### src/rtl/stopwatch_counter.sv
// -----------------------------------------------------------------------------
// stopwatch_counter
//
// Centisecond stopwatch core. A prescaler divides clk down to the tick rate,
// and each prescaler wrap advances a four-digit BCD count SS.cc (00.00-59.99).
//
// Parameters
//   CLK_HZ   input clock frequency in Hz
//   TICK_HZ  count-tick rate in Hz; DIV = CLK_HZ/TICK_HZ must be >= 2
//
// Ports
//   clk           system clock, all logic on its rising edge
//   reset         synchronous active-high reset
//   enable_count  1 = run, 0 = hold (prescaler and digits keep their value)
//   reset_count   1 = clear prescaler, digits, tick and overflow next edge
//   sec_tens      BCD seconds tens (0-5)
//   sec_ones      BCD seconds ones (0-9)
//   cs_tens       BCD centiseconds tens (0-9)
//   cs_ones       BCD centiseconds ones (0-9)
//   tick          one-cycle pulse on each counted centisecond
//   overflow      one-cycle pulse on the 59.99 -> 00.00 wrap
//   lap           (STOPWATCH_COUNTER_LAP_EN only) lap button, rising-edge
//   lap_active    (STOPWATCH_COUNTER_LAP_EN only) 1 while display is frozen
//
// Build option
//   STOPWATCH_COUNTER_LAP_EN  adds the lap-hold feature: a lap rising edge
//   freezes the displayed digits while the internal count keeps running;
//   the next rising edge returns to the live count.
// -----------------------------------------------------------------------------
module stopwatch_counter #(
  parameter int CLK_HZ  = 100000000,
  parameter int TICK_HZ = 100
) (
  input  logic       clk,
  input  logic       reset,
  input  logic       enable_count,
  input  logic       reset_count,
`ifdef STOPWATCH_COUNTER_LAP_EN
  input  logic       lap,
  output logic       lap_active,
`endif
  output logic [3:0] sec_tens,
  output logic [3:0] sec_ones,
  output logic [3:0] cs_tens,
  output logic [3:0] cs_ones,
  output logic       tick,
  output logic       overflow
);

  localparam int DIV = CLK_HZ / TICK_HZ;
  localparam int PW  = (DIV > 1) ? $clog2(DIV) : 1;
  localparam logic [PW-1:0] PRESC_LAST = PW'(DIV - 1);

  // Digit index 0 = cs_ones, 1 = cs_tens, 2 = sec_ones, 3 = sec_tens.
  logic [PW-1:0] presc_q, presc_d;
  logic [3:0]    dig_q   [4];
  logic [3:0]    dig_d   [4];
  logic [3:0]    dig_inc [4];
  logic [3:0]    disp    [4];
  logic [3:0]    at_max;
  logic          all_max;
  logic          tick_q, tick_d;
  logic          ovf_q, ovf_d;

  // A digit at or above its top value rolls to 0 on carry-in. Using >= rather
  // than == means an out-of-range value can never propagate upward.
  for (genvar gi = 0; gi < 4; gi++) begin : g_digit_max
    localparam logic [3:0] MAXV = (gi == 3) ? 4'd5 : 4'd9;
    assign at_max[gi] = (dig_q[gi] >= MAXV);
  end

  assign all_max = &at_max;

  // Ripple the +1 centisecond through the digit chain.
  always_comb begin : digit_increment
    logic carry;
    carry = 1'b1;
    for (int i = 0; i < 4; i++) begin
      dig_inc[i] = dig_q[i];
      if (carry) begin
        dig_inc[i] = at_max[i] ? 4'd0 : dig_q[i] + 4'd1;
      end
      carry = carry & at_max[i];
    end
  end

  // Next state: reset_count outranks enable_count. The digits advance on the
  // very edge the prescaler wraps, so tick and the new digits appear together.
  always_comb begin : count_next
    presc_d = presc_q;
    for (int i = 0; i < 4; i++) begin
      dig_d[i] = dig_q[i];
    end
    tick_d = 1'b0;
    ovf_d  = 1'b0;
    if (reset_count) begin
      presc_d = '0;
      for (int i = 0; i < 4; i++) begin
        dig_d[i] = 4'd0;
      end
    end else if (enable_count) begin
      if (presc_q == PRESC_LAST) begin
        presc_d = '0;
        for (int i = 0; i < 4; i++) begin
          dig_d[i] = dig_inc[i];
        end
        tick_d = 1'b1;
        ovf_d  = all_max;
      end else begin
        presc_d = presc_q + 1'b1;
      end
    end
  end

  always_ff @(posedge clk) begin : count_reg
    if (reset) begin
      presc_q <= '0;
      for (int i = 0; i < 4; i++) begin
        dig_q[i] <= 4'd0;
      end
      tick_q <= 1'b0;
      ovf_q  <= 1'b0;
    end else begin
      presc_q <= presc_d;
      for (int i = 0; i < 4; i++) begin
        dig_q[i] <= dig_d[i];
      end
      tick_q <= tick_d;
      ovf_q  <= ovf_d;
    end
  end

`ifdef STOPWATCH_COUNTER_LAP_EN
  typedef enum logic {LIVE = 1'b0, FROZEN = 1'b1} lap_state_e;

  lap_state_e state_q, state_d;
  logic       lap_q;
  logic       lap_rise;
  logic       capture;
  logic [3:0] frz_q [4];

  assign lap_rise = lap & ~lap_q;

  // State register. lap_q follows the pin even through reset so that a lap
  // held high across reset is not mistaken for a fresh press.
  always_ff @(posedge clk) begin : lap_state_reg
    lap_q <= lap;
    if (reset) begin
      state_q <= LIVE;
      for (int i = 0; i < 4; i++) begin
        frz_q[i] <= 4'd0;
      end
    end else begin
      state_q <= state_d;
      if (capture) begin
        for (int i = 0; i < 4; i++) begin
          frz_q[i] <= dig_q[i];
        end
      end
    end
  end

  // Next state: reset_count forces LIVE even when a lap edge coincides.
  always_comb begin : lap_state_next
    state_d = state_q;
    capture = 1'b0;
    if (reset_count) begin
      state_d = LIVE;
    end else if (lap_rise) begin
      if (state_q == LIVE) begin
        state_d = FROZEN;
        capture = 1'b1;
      end else begin
        state_d = LIVE;
      end
    end
  end

  always_comb begin : lap_outputs
    lap_active = (state_q == FROZEN);
    for (int i = 0; i < 4; i++) begin
      disp[i] = (state_q == FROZEN) ? frz_q[i] : dig_q[i];
    end
  end
`else
  always_comb begin : live_outputs
    for (int i = 0; i < 4; i++) begin
      disp[i] = dig_q[i];
    end
  end
`endif

  assign cs_ones  = disp[0];
  assign cs_tens  = disp[1];
  assign sec_ones = disp[2];
  assign sec_tens = disp[3];
  assign tick     = tick_q;
  assign overflow = ovf_q;

endmodule

### config.mk
export PLATFORM = asap7
export DESIGN_NAME = stopwatch_counter
export DESIGN_NICKNAME = d
export VERILOG_FILES = /design/src/rtl/stopwatch_counter.sv
export SDC_FILE = /design/constraint.sdc
export NUM_CORES = 1
export LEC_CHECK = 0
export BUFFER_PORTS_ARGS = -buffer_cell BUFx2_ASAP7_75t_R
export CAP_MARGIN = 5
export CORE_MARGIN = 2.5
export CORE_UTILIZATION = 63
export CORNER = TC
export CTS_CLUSTER_SIZE = 14
export DETAILED_ROUTE_END_ITERATION = 12
export HOLD_SLACK_MARGIN = 8.0
export PLACE_DENSITY = 0.86
export SKIP_CTS_REPAIR_TIMING = 1
export SLEW_MARGIN = 25
export SYNTH_ARGS = -nofsm -noshare
export SYNTH_HDL_FRONTEND = slang
export SYNTH_SLANG_ARGS = --single-unit
### constraint.sdc
# times in ps, capacitances in fF
create_clock -name clk -period 510 [get_ports clk]
set_clock_uncertainty 15 [all_clocks]
set_input_delay 0 -clock clk [delete_from_list [all_inputs] [get_ports clk]]
set_output_delay 0 -clock clk [all_outputs]
set_load 0.5 [all_outputs]
### asap7_excerpts/config.mk
# Excerpt of asap7/config.mk
# A value set with ?= is a default, which the design's own settings replace.
export DONT_USE_CELLS          = *x1p*_ASAP7* *xp*_ASAP7*
export DONT_USE_CELLS          += SDF* ICG*
export PLACE_DENSITY ?= 0.60
export MIN_ROUTING_LAYER       ?= M2
export MIN_CLK_ROUTING_LAYER   ?= M4
export MAX_ROUTING_LAYER       ?= M7
### asap7_excerpts/tech.lef
# Excerpt of asap7/lef/asap7_tech_1x_201209.lef
LAYER M2
  TYPE ROUTING ;
  DIRECTION HORIZONTAL ;
  WIDTH 0.018 ;
  PITCH 0.045 0.036 ;
END M2
LAYER M3
  TYPE ROUTING ;
  DIRECTION VERTICAL ;
  PITCH 0.036 ;
  WIDTH 0.018 ;
END M3
LAYER M4
  TYPE ROUTING ;
  DIRECTION HORIZONTAL ;
  PITCH 0.048 ;
  WIDTH 0.024 ;
END M4
LAYER M5
  TYPE ROUTING ;
  DIRECTION VERTICAL ;
  PITCH 0.048 ;
  WIDTH 0.024 ;
END M5
LAYER M6
  TYPE ROUTING ;
  DIRECTION HORIZONTAL ;
  PITCH 0.064 ;
  WIDTH 0.032 ;
END M6
LAYER M7
  TYPE ROUTING ;
  DIRECTION VERTICAL ;
  PITCH 0.064 ;
  WIDTH 0.032 ;
  TYPE ROUTING ;
  DIRECTION VERTICAL ;
END M7
# Excerpt of asap7/lef/asap7sc7p5t_28_R_1x_220121a.lef
SITE asap7sc7p5t
  CLASS CORE ;
  SIZE 0.054 BY 0.270 ;
END asap7sc7p5t
### asap7_excerpts/setRC.tcl
# Excerpt of asap7/setRC.tcl
# kohm/um and fF/um, for estimates until the routed wires are extracted.
set_layer_rc -layer M2 -resistance 4.62311E-02 -capacitance 1.84542E-01
set_layer_rc -layer M3 -resistance 3.63251E-02 -capacitance 1.53955E-01
set_layer_rc -layer M4 -resistance 2.03083E-02 -capacitance 1.89434E-01
set_layer_rc -layer M5 -resistance 1.93005E-02 -capacitance 1.71593E-01
set_layer_rc -layer M6 -resistance 1.18619E-02 -capacitance 1.76146E-01
set_layer_rc -layer M7 -resistance 1.25311E-02 -capacitance 1.47030E-01
set_wire_rc -signal -resistance 3.23151E-02 -capacitance 1.73323E-01
set_wire_rc -clock -resistance 5.13971E-02 -capacitance 1.44549E-01
### asap7_excerpts/cells.lib
/* Parts of the Liberty data used for synthesis and timing (excerpt, values as in the source). It
   holds, for a selection of cell families, the type with the most instances after synthesis (run
   1). It also covers part of the worst setup path after synthesis (run 1). Delay tables are given
   for some arcs of that path. Where several tables fit an arc's edges, the slowest sets its delay;
   tables that set no delay on this path are left out. All files have the units and conditions of
   the first. Other cells, attributes and tables are omitted. */
/* asap7/lib/NLDM/asap7sc7p5t_AO_RVT_TT_nldm_211120.lib.gz */
library (asap7sc7p5t_AO_RVT_TT_nldm_211120) {
  delay_model : table_lookup;
  capacitive_load_unit (1,ff);
  leakage_power_unit : "1pW";
  time_unit : "1ps";
  voltage_unit : "1V";
  nom_temperature : 25;
  nom_voltage : 0.7;
  operating_conditions (PVT_0P7V_25C) {
    process : 1;
    temperature : 25;
    voltage : 0.7;
  }
  lu_table_template (delay_template_7x7_x1) {
    variable_1 : input_net_transition;
    variable_2 : total_output_net_capacitance;
  }
  cell (AO221x2_ASAP7_75t_R) {
    area : 0.16038;
    pin (Y) {
      direction : output;
      function : "(A1 * A2) + (B1 * B2) + (C)";
      timing () {
        related_pin : "C";
        timing_sense : positive_unate;
        timing_type : combinational;
        when : "(A1 * !A2 * !B1 * !B2)";
        cell_rise (delay_template_7x7_x1) {
          index_1 ("5, 10, 20, 40, 80, 160, 320");
          index_2 ("1.44, 2.88, 5.76, 11.52, 23.04, 46.08, 92.16");
          values ( \
            "20.6989, 24.2393, 30.4424, 42.1102, 65.008, 110.613, 201.675", \
            "22.423, 25.9632, 32.172, 43.8335, 66.7384, 112.345, 203.417", \
            "25.9611, 29.4752, 35.6815, 47.3532, 70.2627, 115.892, 206.957", \
            "32.2918, 35.8479, 42.0706, 53.7421, 76.6682, 122.289, 213.351", \
            "41.3558, 45.1017, 51.4284, 63.1831, 86.0868, 131.678, 222.769", \
            "53.7082, 57.7421, 64.3464, 76.1794, 99.1215, 144.795, 235.842", \
            "69.8349, 74.5395, 81.6836, 93.5709, 116.424, 162.046, 253.362" \
          );
        }
      }
    }
    pin (A1) {
      direction : input;
      capacitance : 0.47135;
    }
    pin (A2) {
      direction : input;
      capacitance : 0.437134;
    }
    pin (B1) {
      direction : input;
      capacitance : 0.517559;
    }
    pin (B2) {
      direction : input;
      capacitance : 0.484716;
    }
    pin (C) {
      direction : input;
      capacitance : 0.481283;
    }
  }
}
/* asap7/lib/NLDM/asap7sc7p5t_INVBUF_RVT_TT_nldm_220122.lib.gz */
library (asap7sc7p5t_INVBUF_RVT_TT_nldm_211120) {
  cell (INVx1_ASAP7_75t_R) {
    area : 0.04374;
    leakage_power () {
      value : 51.1588;
    }
    pin (Y) {
      direction : output;
      function : "!A";
    }
    pin (A) {
      direction : input;
      capacitance : 0.619928;
    }
  }
}
/* asap7/lib/NLDM/asap7sc7p5t_SEQ_RVT_TT_nldm_220123.lib */
library (asap7sc7p5t_SEQ_RVT_TT_nldm_220123) {
  lu_table_template (delay_template_7x7) {
    variable_1 : input_net_transition;
    variable_2 : total_output_net_capacitance;
  }
  cell (DFFHQNx1_ASAP7_75t_R) {
    area : 0.2916;
    leakage_power () {
      value : 229.737;
    }
    pin (QN) {
      direction : output;
      function : "IQN";
      timing () {
        related_pin : "CLK";
        timing_sense : non_unate;
        timing_type : rising_edge;
        cell_fall (delay_template_7x7) {
          index_1 ("5, 10, 20, 40, 80, 160, 320");
          index_2 ("0.72, 1.44, 2.88, 5.76, 11.52, 23.04, 46.08");
          values ( \
            "45.3965, 50.6291, 58.9449, 71.3712, 92.0028, 130.155, 205.035", \
            "47.1353, 52.3665, 60.6831, 73.1098, 93.7363, 131.906, 206.78", \
            "50.4067, 55.6394, 63.9543, 76.3841, 97.0178, 135.181, 210.049", \
            "56.0443, 61.2689, 69.5821, 82.014, 102.663, 140.816, 215.688", \
            "63.7522, 69.0054, 77.3232, 89.7627, 110.403, 148.556, 223.446", \
            "74.2208, 79.4393, 87.7537, 100.194, 120.85, 159.017, 233.905", \
            "88.24, 93.4425, 101.744, 114.199, 134.848, 173.039, 247.907" \
          );
        }
      }
    }
    pin (CLK) {
      direction : input;
      capacitance : 0.474736;
    }
    pin (D) {
      direction : input;
      capacitance : 0.558822;
    }
    ff (IQN,IQNN) {
      clocked_on : "CLK";
      next_state : "!D";
    }
  }
}
/* asap7/lib/NLDM/asap7sc7p5t_SIMPLE_RVT_TT_nldm_211120.lib.gz */
library (asap7sc7p5t_SIMPLE_RVT_TT_nldm_211120) {
  lu_table_template (delay_template_7x7_x1) {
    variable_1 : input_net_transition;
    variable_2 : total_output_net_capacitance;
  }
  cell (AND3x1_ASAP7_75t_R) {
    area : 0.08748;
    leakage_power () {
      value : 100.76;
    }
    pin (Y) {
      direction : output;
      function : "(A * B * C)";
      timing () {
        related_pin : "C";
        timing_sense : positive_unate;
        timing_type : combinational;
        cell_rise (delay_template_7x7_x1) {
          index_1 ("5, 10, 20, 40, 80, 160, 320");
          index_2 ("0.72, 1.44, 2.88, 5.76, 11.52, 23.04, 46.08");
          values ( \
            "23.3016, 27.0503, 33.5195, 45.324, 68.1895, 113.614, 204.341", \
            "24.2844, 28.0267, 34.4878, 46.3021, 69.1707, 114.61, 205.326", \
            "26.0358, 29.7683, 36.2138, 48.0218, 70.8849, 116.319, 207.043", \
            "28.9377, 32.7618, 39.3041, 51.1692, 74.0579, 119.489, 210.214", \
            "33.3822, 37.2865, 43.9505, 56.0574, 79.0223, 124.483, 215.224", \
            "39.6781, 43.7865, 50.6245, 62.7533, 85.8418, 131.498, 222.377", \
            "48.1156, 52.6303, 59.9047, 72.4038, 95.6326, 141.312, 232.267" \
          );
        }
      }
    }
    pin (A) {
      direction : input;
      capacitance : 0.589755;
    }
    pin (B) {
      direction : input;
      capacitance : 0.553015;
    }
    pin (C) {
      direction : input;
      capacitance : 0.55229;
    }
  }
  cell (NOR2x1_ASAP7_75t_R) {
    area : 0.08748;
    leakage_power () {
      value : 82.0628;
    }
    pin (Y) {
      direction : output;
      function : "(!A * !B)";
    }
    pin (A) {
      direction : input;
      capacitance : 1.00136;
    }
    pin (B) {
      direction : input;
      capacitance : 1.01718;
    }
  }
}
## After elaboration in Yosys (flattened, before gate mapping)

Memory sizes are Yosys's and may differ from the RTL's.
Index checks and enable logic that the tools add are counted.

- Register bits after elaboration: 22
- Bits in writable memories: 16
- Input bits: 4
- Output and inout bits: 18
- Word-level logic and storage cells: 45
- Memories kept: 1

- Add/sub/neg operators: 5
- $lt $le $gt $ge: 4
- Equality and inequality tests: 1
- Mux-type cells: 19
- Bitwise operators: 8
- Reductions and logical operators: 4

Memories:

| name | words | width | read ports | clocked after Yosys merged registers in | write ports | line | text |
|---|---|---|---|---|---|---|---|
| dig_q | 4 | 4 | 4 | 0 | 4 | 56 | `logic [3:0] dig_q [4];` |

Operators with widths:

| operator | count |
|---|---|
| 2-to-1 mux 16 bit | 3 |
| 2-to-1 mux 4 bit | 11 |
| adder 20 x 1 -> 20 bit (second input constant) | 1 |
| == test 20 bit (second input constant) | 1 |
| 2-to-1 mux 20 bit | 1 |
| adder 4 x 1 -> 4 bit (second input constant) | 4 |
| >= comparator 4 bit (second input constant) | 3 |
| >= comparator 4 x 3 -> 1 bit (second input constant) | 1 |
| 2-to-1 mux 1 bit | 4 |
| bitwise OR 1 bit | 4 |
| AND reduction 4 bit | 1 |
| OR reduction 4 bit | 1 |
| OR reduction 3 bit | 1 |
| AND 1 bit | 2 |
| NOT 1 bit | 2 |
| OR reduction 2 bit | 1 |

## Depth between registers and ports, before layout

Gate-level depths: netlist (run 1).

- Word-level depth: 8
- Mapped depth: 8

## Worst setup path before layout (run 1)

Ideal clock, no wire load.

- Kind: reg-to-reg
- Start: reg presc_q[16]
- End: mem dig_q[1][1], in the netlist dig_q[0][5]
- Setup time: 20.3 ps
- Data arrival time: 269.5 ps
- Setup slack: 205.3 ps
- Cell stages (with the launch flop): 8
- Path buffers: 1
- Period minus slack after synthesis: 304.7 ps
- Path through: DFFHQNx1 -> NOR2x1 -> AND5x1 -> AND3x2 -> BUFx6f -> AND3x1 -> AND5x1 -> AO221x2

RTL lines:

| item | line | text |
|---|---|---|
| start: declaration | 55 | `logic [PW-1:0] presc_q, presc_d;` |
| start signal: assignment | 124 | `presc_q <= presc_d;` |
| end: declaration | 56 |  |

## Cells and area after synthesis (run 1), for the excerpt's cell types

Instances and area:

| cell | count | area (um^2) |
|---|---|---|
| DFFHQNx1 | 37 | 10.789 |
| AND3x1 | 25 | 2.187 |
| INVx1 | 21 | 0.919 |
| NOR2x1 | 12 | 1.050 |
| AO221x2 | 1 | 0.160 |
| other types (33) | 111 | 12.160 |
| all cells | 207 | 27.265 |

## Cell delays on the worst setup path before layout (run 1)

Ideal clock, no wire load.

- Kind: reg-to-reg
- Launch clock arrival: 0.0 ps

Arc by arc:

| cell | pins | edges | input transition (ps) | fanout | output load (fF) | arc delay (ps) | output arrival (ps) |
|---|---|---|---|---|---|---|---|
| DFFHQNx1 | CLK -> QN | rise -> fall | 0.0 | 6 | 4.55 | 64.4 | 64.4 |
| NOR2x1 | A -> Y | fall -> rise | 45.5 | 1 | 0.51 | 16.1 | 80.5 |
| AND5x1 | E -> Y | rise -> rise | 17.2 | 2 | 1.14 | 43.9 | 124.4 |
| AND3x2 | A -> Y | rise -> rise | 20.5 | 2 | 1.75 | 32.1 | 156.5 |
| BUFx6f | A -> Y | rise -> rise | 15.9 | 10 | 7.97 | 22.4 | 178.9 |
| AND3x1 | C -> Y | rise -> rise | 16.0 | 2 | 1.12 | 27.4 | 206.4 |
| AND5x1 | E -> Y | rise -> rise | 16.7 | 1 | 0.47 | 41.1 | 247.5 |
| AO221x2 | C -> Y | rise -> rise | 15.0 | 1 | 0.56 | 22.0 | 269.5 |

- Data arrival time: 269.5 ps
- Required time: 474.7 ps
- Setup slack: 205.3 ps

==> flow_metrics.py, run 1 <==
metrics = {
    "status": {
        "status": "completed",
    },
    "synth": {
        "syn-num-nets": 211,
        "yosys_warnings": 1,
        "number_of_synthesized_register_bits": 37,
        "mappedNetlistArea_um2": 27.3,
        "synthArstFlopShare_pct": 0,
        "avgSynthCellArea_um2": 0.132,
        "synth_flop_cell": "DFFHQNx1_ASAP7_75t_R",
        "yosysSeqAreaShare_pct": 39.6,
        "synth.lib_cells_used.distinct": 38,
        "synthesis.instances": 207,
    },
    "power_and_ir_drop": {
        "vdd_ir_drop_max_mv": 1.69,
        "power_density_nw_per_um2": 4330,
        "finalPower_mw": 0.134,
        "leakagePower_nw": 28.4,
    },
    "worst_setup_path": {
        "setup.worst_path.class": "register to register",
        "worst-endpoint-arrival_ps": 366,
        "timing.critical_path.fanout_max": 13,
        "critical_path_required_ps": 537,
        "endpoint_kind": "register",
        "setup.worst_path.start_class": "register",
    },
    "placed_design": {
        "gp_routability_congestion": 0.514,
        "post-place-ws_ps": 174,
        "place_hpwl_um": 367,
        "port_buffers": 20,
        "placed_cell_area_um2": 29.3,
    },
    "routing": {
        "drtIter0Drc": 46,
        "finalWirelength_um": 511,
        "drt_pre_antenna_iters": 3,
        "via_count": 1921,
        "drt.antenna.violating_nets": 0,
        "detail_route.wl_per_cell_um": 1.81,
        "via_per_inst": 6.79,
        "drt_drc_violations_left": 0,
    },
    "die": {
        "dieArea_um2": 134,
        "die_width_um": 11.6,
        "floorplan.initialDensity_pct": 67.2,
        "core.rowCount": 23,
        "die_height_um": 11.6,
        "design.core.area_um2": 40.6,
        "io-pin-count": 22,
    },
    "sta": {
        "hold_viol_final": 0,
        "post-route-min-period_ps": 339,
        "unrepaired_setup_endpoints_after_global_routing": "no",
        "maxClockFrequency_mhz": 2950,
        "finalCritPeriodShare_pct": 66.4,
        "timing.final.max_slew_violations": 0,
        "finalHoldWorstSlack_ps": 11.1,
        "slew-limit-headroom_pct": 67.4,
        "fin_ws_ps": 171,
        "timing_worst_slew_pin_value_ps": 104,
        "setup-tns-final_ps": 0,
        "final_setup_viols": 0,
    },
    "cts": {
        "clk_latency_ps": 53,
        "cts_inserted_buffers": 5,
        "cts_buffer_depth": 2,
        "cts.root.buffer_cell": "BUFx2_ASAP7_75t_R",
        "tritoncts_clock_tree": "done",
        "clock_pin_slew_of_the_registers_on_the_worst_case_setup_and_hold_paths_ps": 34,
        "cts.htree.levels": 2,
        "cts_num_sinks": 37,
    },
    "cells_and_area": {
        "num-nets-final": 241,
        "areaGrowthSynthToFinish_pct": 13.0,
        "final_cell_area_um2": 30.8,
        "insertedDiodeCount": 0,
        "num-fill-cells": 186,
        "drive_gt1_share_pct": 34.6,
    },
    "grt": {
        "grt_first_pass_wirelength_um": 797,
        "global_route.usage.total_pct": 4.42,
        "global_route.overflow_total": 0,
        "grt_max_degree": 39,
        "vias_in_the_first_global_route": 1756,
    },
    "hold_path": {
        "worst_hold_path_type": "input pin to register",
    },
    "run": {
        "cap_violations": 0,
    },
}
==> cells by family after synthesis <==
family / Yosys count / share of synthesized area (%)
AND/OR/NAND/NOR: 105 / 38.1
flip-flops: 37 / 39.6
buffers and inverters: 31 / 6.52
AO/OA/AOI/OAI: 26 / 11.4
XOR/XNOR: 7 / 4.22
other: 1 / 0.160
==> final cells by class <==
class	count	area, µm²	share of cell area (%)
tie cells	1	0.0437	0.142
well taps	46	1.34	4.35
clock buffers	7	0.554	1.80
inverters	23	1.04	3.36
multi-input cells	138	14.7	47.5
repair buffers	31	2.41	7.81
flip-flops and latches	37	10.8	35.0
==> where the power goes <==
part | internal [mW] | total (mW) | switching, mW
sequential | 0.0853 | 0.0854 | 0.000159
clock | 0.0155 | 0.0431 | 0.0277
combinational | 0.00230 | 0.00493 | 0.00261
total | 0.103 | 0.134 | 0.0304
==> registers in the layout, indices dropped and copies added, names as in the netlist <==
signal    cells
presc_q      20
dig_q        15
overflow      1
tick          1
==> Yosys cell counts (2+ instances only) <==
library cell	count	area, µm²
XNOR2x1_ASAP7_75t_R	2	0.350
OR3x1_ASAP7_75t_R	12	1.05
XNOR2x2_ASAP7_75t_R	2	0.321
BUFx6f_ASAP7_75t_R	2	0.292
OR5x1_ASAP7_75t_R	4	0.467
NAND2x1_ASAP7_75t_R	11	0.962
BUFx2_ASAP7_75t_R	5	0.365
AND2x2_ASAP7_75t_R	11	0.962
INVx2_ASAP7_75t_R	2	0.117
AND3x2_ASAP7_75t_R	2	0.204
OA21x2_ASAP7_75t_R	9	0.919
XOR2x2_ASAP7_75t_R	3	0.481
DFFHQNx1_ASAP7_75t_R	37	10.8
OAI21x1_ASAP7_75t_R	4	0.467
INVx1_ASAP7_75t_R	21	0.919
NOR2x1_ASAP7_75t_R	12	1.05
AO21x1_ASAP7_75t_R	4	0.350
OA211x2_ASAP7_75t_R	2	0.233
OR2x2_ASAP7_75t_R	6	0.525
AND5x1_ASAP7_75t_R	6	0.700
AND4x1_ASAP7_75t_R	8	0.816
AND3x1_ASAP7_75t_R	25	2.19
NOR3x1_ASAP7_75t_R	2	0.321
==> path summary, 6_finish.rpt <==
path	start	end	slack (ps)	cells after the start
setup / recovery	presc_q[0]	dig_q[0][11]	171	5
hold / removal	reset_count	dig_q[0][9]	11	4
setup reg to reg	presc_q[0]	dig_q[0][11]	171	5
hold reg to reg	dig_q[0][14]	overflow	48	1
==> cell usage in the layout, fill, tap and decap left out, types with 6 or more instances in the layout <==
cell	Yosys	layout
INVx1_ASAP7_75t_R	21	21
NOR2x1_ASAP7_75t_R	12	12
OR3x1_ASAP7_75t_R	12	12
OA21x2_ASAP7_75t_R	9	9
AND3x1_ASAP7_75t_R	25	25
AND2x2_ASAP7_75t_R	11	11
OR2x2_ASAP7_75t_R	6	6
NAND2x1_ASAP7_75t_R	11	11
AND4x1_ASAP7_75t_R	8	8
BUFx2_ASAP7_75t_R	5	35
DFFHQNx1_ASAP7_75t_R	37	37
AND5x1_ASAP7_75t_R	6	6
==> critical path, cell delays in order, from the launching register on <==
cell,delay (ps)
DFFHQNx1_ASAP7_75t_R,67
OR5x1_ASAP7_75t_R,80
NOR3x2_ASAP7_75t_R,46
AND3x1_ASAP7_75t_R,58
AND3x1_ASAP7_75t_R,33
OA211x2_ASAP7_75t_R,26
==> routing by layer <==
metal  track usage [%]  vias up  wire (µm)
M1                   -      773          -
M2                9.68     1008        193
M3                8.46      121        248
M4                2.01       19         52
M5                1.36        0         17
M6                   0        0          0
M7                   0        -          0
==> metrics by stage <==
stage          util (%)  instances
2_1_floorplan         -        207
3_3_place_gp       72.3        265
3_5_place_dp       72.3        265
4_1_cts            73.6        272
5_1_grt            76.0        283
6_report           76.0        283
Note: power is estimated with default switching activity, not from simulation.
==> inputs of run 2 (changes only) <==
--- a/config.mk
+++ b/config.mk
@@ -5,15 +5,16 @@
 export SDC_FILE = /design/constraint.sdc
 export NUM_CORES = 1
 export LEC_CHECK = 0
+export ABC_AREA = 1
 export BUFFER_PORTS_ARGS = -buffer_cell BUFx2_ASAP7_75t_R
 export CAP_MARGIN = 5
 export CORE_MARGIN = 2.5
-export CORE_UTILIZATION = 63
+export CORE_UTILIZATION = 54
 export CORNER = TC
 export CTS_CLUSTER_SIZE = 14
 export DETAILED_ROUTE_END_ITERATION = 12
 export HOLD_SLACK_MARGIN = 8.0
-export PLACE_DENSITY = 0.86
+export PLACE_DENSITY = 0.78
 export SKIP_CTS_REPAIR_TIMING = 1
 export SLEW_MARGIN = 25
 export SYNTH_ARGS = -nofsm -noshare
==> constraint.sdc (replaced) <==
# times in ps, capacitances in fF
create_clock -name clk -period 280 [get_ports clk]
set_clock_uncertainty 15 [all_clocks]
set_input_delay 0 -clock clk [delete_from_list [all_inputs] [get_ports clk]]
set_output_delay 0 -clock clk [all_outputs]
set_load 0.5 [all_outputs]
==> run 2 against run 1 <==
Net effect:
- cell area rose by 29%
- flip-flop and latch count is the same
- non-clock buffer count up 11
- fmax up 24%
- critical path depth grew 3
- hold slack worse by 0.089 ps
- die area up 27%
- count of clock-buffer cells in the layout is 1 lower
- largest power group unchanged
- sequential share of layout area is 8.0 points lower
- highest routed layer unchanged
==> flow_metrics.py, run 2 <==
metrics = {
    "worst_setup_path": {
        "endpoint_kind": "register",
        "regToRegEndpoint": "dig_q[0][9]",
        "worstPathCellList": "AND2x2, NAND2x2, NOR2x2, NAND3x2, INVx4, NAND2x2, NOR2x1, NOR2x2",
        "timing.critical_path.fanout_max": 8,
        "critical_path_required_ps": 307,
        "worstSetupStartpoint": "presc_q[10]",
        "ff2ff_path_depth": 8,
        "path_delay_family": "simple AND/OR/NAND/NOR gates",
        "crit_path_buffers_inverters": 1,
        "worst-endpoint-arrival_ps": 299,
        "rr_startpoint": "presc_q[10]",
        "setup.worst_path.class": "register to register",
        "setup.worst_path.start_class": "register",
        "critical_path.slowest_cell": "DFFHQNx1_ASAP7_75t_R",
        "rrSetupSlack_ps": 7,
        "worst_path_largest_cell_delay_ps": 73,
    },
    "cells_and_area": {
        "reg_top3": "presc_q x20, dig_q x15",
        "largest_register_ff_count": 20,
        "instances_no_fill": 391,
        "num-nets-final": 337,
        "layout_commonest_cell": "NAND2x1_ASAP7_75t_R",
        "commonest_cells_after_routing_fill_and_taps_aside": "NAND2x1_ASAP7_75t_R, INVx1_ASAP7_75t_R, DFFHQNx1_ASAP7_75t_R",
        "insertedDiodeCount": 0,
        "num-fill-cells": 324,
        "drive_gt1_share_pct": 29.7,
        "areaGrowthSynthToFinish_pct": 13.7,
        "max_flop_register": "presc_q",
    },
    "synth": {
        "syn-num-nets": 296,
        "proportion_of_netlist_area_held_by_the_largest_area_contributor_pct": 30.7,
        "mappedNetlistArea_um2": 35.1,
        "avgSynthCellArea_um2": 0.120,
        "synthArstFlopShare_pct": 0,
        "number_of_synthesized_register_bits": 37,
        "synth.lib_cells_used.distinct": 32,
        "synth_top_cells_by_area": "DFFHQNx1_ASAP7_75t_R, NAND2x1_ASAP7_75t_R, NOR2x1_ASAP7_75t_R, INVx1_ASAP7_75t_R, NOR2x2_ASAP7_75t_R",
        "post-synth-top-area-cell": "DFFHQNx1_ASAP7_75t_R",
        "yosysSeqAreaShare_pct": 30.7,
        "synthesis.instances": 292,
        "synth_flop_cell": "DFFHQNx1_ASAP7_75t_R",
        "yosys.cell_count.top_type": "NAND2x1_ASAP7_75t_R",
        "yosys_warnings": 1,
        "synth_commonest_cells": "NAND2x1_ASAP7_75t_R, INVx1_ASAP7_75t_R, DFFHQNx1_ASAP7_75t_R, NOR2x1_ASAP7_75t_R, AND3x1_ASAP7_75t_R",
    },
    "die": {
        "die_height_um": 13.1,
        "die_width_um": 13.1,
        "io-pin-count": 22,
        "floorplan.initialDensity_pct": 56.1,
        "design.core.area_um2": 62.6,
        "dieArea_um2": 171,
        "core.rowCount": 29,
    },
    "sta": {
        "slew-limit-headroom_pct": 78.4,
        "unrepaired_setup_endpoints_after_global_routing": "yes",
        "post-route-min-period_ps": 273,
        "finalCritPeriodShare_pct": 97.3,
        "timing_worst_slew_pin_value_ps": 69.3,
        "fin_ws_ps": 7.49,
        "maxClockFrequency_mhz": 3670,
        "final_setup_viols": 0,
        "setup-tns-final_ps": 0,
        "timing.final.max_slew_violations": 0,
        "hold_viol_final": 0,
    },
    "power_and_ir_drop": {
        "sw_power_mw": 0.0605,
        "leakagePower_nw": 35.5,
        "p_seq_share_pct": 60.9,
        "switching_share_pct": 23.7,
        "finalPower_mw": 0.255,
        "power_density_nw_per_um2": 6400,
        "vdd_ir_drop_max_mv": 1.72,
        "logic_pwr_share_pct": 5.0,
        "clock_power_share_pct": 34.1,
        "cellInternalPower_mw": 0.195,
    },
    "cts": {
        "cts.htree.levels": 2,
        "tritoncts_clock_tree": "done",
        "clk_latency_ps": 53,
        "clock_pin_slew_of_the_registers_on_the_worst_case_setup_and_hold_paths_ps": 34,
        "cts_num_sinks": 37,
        "cts.root.buffer_cell": "BUFx2_ASAP7_75t_R",
        "cts_inserted_buffers": 5,
        "cts_buffer_depth": 2,
    },
    "routing": {
        "drt_drc_violations_left": 0,
        "via_per_inst": 5.99,
        "detailroute.wirelength.m4_um": 46,
        "wl_m3_um": 283,
        "drtIter0Drc": 35,
        "drt.antenna.violating_nets": 0,
        "via_count": 2341,
        "detail_route.wl_per_cell_um": 1.50,
        "finalWirelength_um": 585,
        "drt_pre_antenna_iters": 3,
        "wl_m2_um": 237,
    },
    "placed_design": {
        "gp_routability_congestion": 0.558,
        "post-place-ws_ps": 5.28,
        "place_hpwl_um": 467,
        "placed_cells_incl_taps": 376,
        "port_buffers": 20,
    },
    "run": {
        "cap_violations": 0,
    },
    "grt": {
        "global_route.usage.total_pct": 4.36,
        "vias_in_the_first_global_route": 2229,
        "global_route.overflow_total": 0,
        "grt_max_degree": 21,
        "grt_first_pass_wirelength_um": 984,
    },
    "status": {
        "status": "completed",
    },
    "hold_path": {
        "worst_hold_path_type": "input pin to register",
        "min_delay_path_depth": 5,
        "hold_path_end": "presc_q[0]",
        "hold_path.startpoint": "enable_count",
    },
}
-- run 2: cell families after synthesis --
kind of cell    after synthesis  synth area share (%)
xor+xnor                      1                 0.457
compound gates               46                  14.9
buf+inv                      56                  9.05
other cells                   1                 0.125
flops                        37                  30.7
simple gates                151                  44.7
-- run 2: power groups by stage --
stage | clock, mW | sequential [mW] | combinational [mW]
2_1_floorplan | 0 | 0.163 | 0.00932
3_3_place_gp | 0 | 0.163 | 0.0108
3_5_place_dp | 0 | 0.163 | 0.0109
4_1_cts | 0.0886 | 0.156 | 0.0109
5_1_grt | 0.0927 | 0.155 | 0.0133
6_report | 0.0872 | 0.156 | 0.0127
-- run 2: final cells by class --
class	count	area [µm²]	area share, %
timing repair buffer	42	3.34	8.37
clock inverter	1	0.0729	0.183
sequential	37	10.8	27.0
multi-input combinational	198	21.1	52.9
inverter	48	2.29	5.74
tap	58	1.69	4.24
clock buffer	6	0.569	1.42
tie	1	0.0437	0.110
-- run 2: worst max-delay path by stage --
stage / end / slack [ps] / cells past startpoint
2_1_floorplan: dig_q[0][12] / 14 / 7
3_3_place_gp: dig_q[0][9] / 9 / 8
3_5_place_dp: dig_q[0][9] / 5 / 8
4_1_cts: dig_q[0][9] / 5 / 8
5_1_grt: dig_q[0][9] / -2 / 8
6_report: dig_q[0][9] / 7 / 8
-- run 2: metrics by stage --
stage | utilization, % | instance area, µm² | hold slack [ps]
4_1_cts | 62.8 | 39.3 | -26.2
3_3_place_gp | 61.8 | 38.7 | 36.5
3_5_place_dp | 61.8 | 38.7 | 37.5
6_report | 63.8 | 39.9 | 11.0
5_1_grt | 63.8 | 39.9 | 11.8
2_1_floorplan | - | 35.1 | 10.6
-- run 2: per-layer routing --
metal | vias up | share of wire, % | GRT usage [%]
M7 | - | 0 | 0
M6 | 0 | 0 | 0
M5 | 0 | 2.7 | 1.06
M4 | 19 | 7.9 | 1.45
M3 | 84 | 48 | 8.72
M2 | 1245 | 41 | 9.79
M1 | 993 | - | -
-- run 2: worst register-to-register path, delay by kind of cell, from the launching register on --
kind                   cells  stage delay, ps
buffers and inverters      1              21
flip-flops                 1              73
AND/OR/NAND/NOR            7             153
==> inputs of run 3 (changes only) <==
--- a/config.mk
+++ b/config.mk
@@ -8,7 +8,6 @@
 export ABC_AREA = 1
 export BUFFER_PORTS_ARGS = -buffer_cell BUFx2_ASAP7_75t_R
 export CAP_MARGIN = 5
-export CORE_MARGIN = 2.5
 export CORE_UTILIZATION = 54
 export CORNER = TC
 export CTS_CLUSTER_SIZE = 14
==> run 3 against run 2 <==
Net effect:
- via count is 0.51% higher
- cell area up 2.5%
- flip-flop and latch count stayed put
- wire length decreased by 3.9%
- power increased by 4.5%
- register-to-register slack is essentially flat
- global-route usage grew 2.7 points
- worst setup slack worse by 0.60 ps
- sequential power is essentially flat
- combinational power increased by 6%
- largest cell class unchanged
==> flow_metrics.py, run 3 (same netlist as run 2, synthesis figures left out) <==
metrics = {
    "cells_and_area": {
        "final_cell_area_um2": 40.9,
        "max_flop_register": "presc_q",
        "drive_gt1_share_pct": 32.6,
        "layout_commonest_cell": "NAND2x1_ASAP7_75t_R",
        "commonest_cells_after_routing_fill_and_taps_aside": "NAND2x1_ASAP7_75t_R, INVx1_ASAP7_75t_R, BUFx2_ASAP7_75t_R, DFFHQNx1_ASAP7_75t_R, NOR2x1_ASAP7_75t_R",
        "largest_register_ff_count": 20,
        "reg_top3": "presc_q x20, dig_q x15",
        "areaGrowthSynthToFinish_pct": 16.5,
        "num-nets-final": 347,
        "instances_no_fill": 402,
        "insertedDiodeCount": 0,
    },
    "power_and_ir_drop": {
        "cellInternalPower_mw": 0.202,
        "finalPower_mw": 0.267,
        "vdd_ir_drop_max_mv": 2.42,
        "power_density_nw_per_um2": 6530,
        "leakagePower_nw": 37.3,
        "switching_share_pct": 24.2,
        "clock_power_share_pct": 36.7,
        "sw_power_mw": 0.0645,
        "p_seq_share_pct": 58.3,
        "logic_pwr_share_pct": 5.0,
    },
    "die": {
        "die_width_um": 10.1,
        "design.core.area_um2": 62.6,
        "core.rowCount": 29,
        "io-pin-count": 22,
        "dieArea_um2": 101,
        "floorplan.initialDensity_pct": 56.1,
        "die_height_um": 10.1,
    },
    "sta": {
        "timing_worst_slew_pin_value_ps": 69.9,
        "slew-limit-headroom_pct": 78.2,
        "final_setup_viols": 0,
        "finalCritPeriodShare_pct": 97.5,
        "post-route-min-period_ps": 273,
        "timing.final.max_slew_violations": 0,
        "unrepaired_setup_endpoints_after_global_routing": "yes",
        "maxClockFrequency_mhz": 3660,
        "finalHoldWorstSlack_ps": 10.1,
        "hold_viol_final": 0,
    },
    "worst_setup_path": {
        "path_delay_family": "simple AND/OR/NAND/NOR gates",
        "crit_path_top_cell_by_count": "NOR2x2_ASAP7_75t_R",
        "timing.critical_path.fanout_max": 8,
        "setup.worst_path.class": "register to register",
        "endpoint_kind": "register",
        "rr_startpoint": "presc_q[8]",
        "worst_path_largest_cell_delay_ps": 71,
        "regToRegEndpoint": "dig_q[0][9]",
        "setup.worst_path.start_class": "register",
        "ff2ff_path_depth": 9,
        "rrSetupSlack_ps": 7,
        "worstPathCellList": "INVx4, NOR2x2, NAND2x2, NOR2x2, NAND3x2, INVx4, NAND2x2, NOR2x1, NOR2x2",
        "worst-endpoint-arrival_ps": 302,
        "crit_path_buffers_inverters": 2,
        "critical_path.slowest_cell": "DFFHQNx1_ASAP7_75t_R",
        "critical_path_required_ps": 309,
    },
    "cts": {
        "cts_buffer_depth": 2,
        "clock_pin_slew_of_the_registers_on_the_worst_case_setup_and_hold_paths_ps": 37,
        "cts_num_sinks": 37,
        "clk_latency_ps": 55,
        "cts.htree.levels": 2,
        "cts.root.buffer_cell": "BUFx2_ASAP7_75t_R",
        "tritoncts_clock_tree": "done",
        "cts_inserted_buffers": 5,
    },
    "grt": {
        "grt_max_degree": 13,
        "grt_first_pass_wirelength_um": 931,
        "global_route.overflow_total": 0,
        "vias_in_the_first_global_route": 2235,
        "global_route.usage.total_pct": 7.10,
    },
    "routing": {
        "via_per_inst": 5.85,
        "via_count": 2353,
        "finalWirelength_um": 562,
        "detail_route.wl_per_cell_um": 1.40,
        "drt.antenna.violating_nets": 0,
        "drtIter0Drc": 26,
        "drt_pre_antenna_iters": 3,
        "drt_drc_violations_left": 0,
    },
    "placed_design": {
        "port_buffers": 20,
        "gp_routability_congestion": 0.553,
        "place_hpwl_um": 434,
        "placed_cells_incl_taps": 377,
        "placed_cell_area_um2": 38.7,
    },
    "run": {
        "cap_violations": 0,
    },
    "hold_path": {
        "hold_path_end": "overflow",
        "worst_hold_path_type": "input pin to register",
        "min_delay_path_depth": 6,
        "hold_path.startpoint": "reset",
    },
    "status": {
        "status": "completed",
    },
}
==> run 3: changes by cell type in the layout (fill, tap and decap cells not counted), moves of 2 or more <==
cell	before	now
BUFx3_ASAP7_75t_R	14	22
DFFHQNx1_ASAP7_75t_R	37	35
BUFx2_ASAP7_75t_R	32	35
DFFHQNx2_ASAP7_75t_R	0	2
==> run 3: worst reg2reg max path, delay by kind of cell, from the launching register on <==
family                 cells  stage delay, ps
buffers and inverters      2              37
and+or+nand+nor            7             140
DFF                        1              71
==> run 3: metrics by stage <==
step                      setup slack [ps]  util [%]  TNS, ps
after global routing                 -4.18      65.4    -6.77
final                                 6.89      65.4        0
after floorplan                       14.2         -        0
after detailed placement              5.28      61.8        0
after global placement                8.74      61.8        0
after CTS                             2.36      63.1        0
==> run 3: power groups by stage <==
stage / logic (mW) / registers [mW] / clock network [mW]
final: 0.0134 / 0.156 / 0.0979
after global routing: 0.0140 / 0.155 / 0.103
after CTS: 0.0109 / 0.156 / 0.0992
after detailed placement: 0.0109 / 0.163 / 0
after global placement: 0.0108 / 0.163 / 0
after floorplan: 0.00932 / 0.163 / 0
==> run 3: metal layers <==
layer	vias up	GRT usage (%)	routed length, µm
M1	1014	-	-
M3	86	13.9	279
M6	0	0	0
M4	18	2.31	39
M2	1235	15.9	229
M5	0	2.37	14
M7	-	0	0
==> run 3: how the worst max path moves through the flow <==
stage / startpoint / to / slack, ps / depth (start not counted)
after CTS: presc_q[0] / presc_q[16] / 2 / 7
after floorplan: presc_q[4] / dig_q[0][12] / 14 / 7
after global placement: presc_q[0] / dig_q[0][9] / 9 / 8
final: presc_q[8] / dig_q[0][9] / 7 / 9
after detailed placement: presc_q[0] / presc_q[16] / 5 / 7
after global routing: presc_q[8] / dig_q[0][9] / -4 / 9
==> run 3: cell type report <==
type	count	area, µm²
Clock inverter	1	0.102
Fill cell	331	21.7
Multi-Input combinational cell	198	21.2
Tie cell	1	0.0437
Inverter	48	2.29
Tap cell	58	1.69
Timing Repair Buffer	52	4.11
Sequential cell	37	10.8
Clock buffer	7	0.685
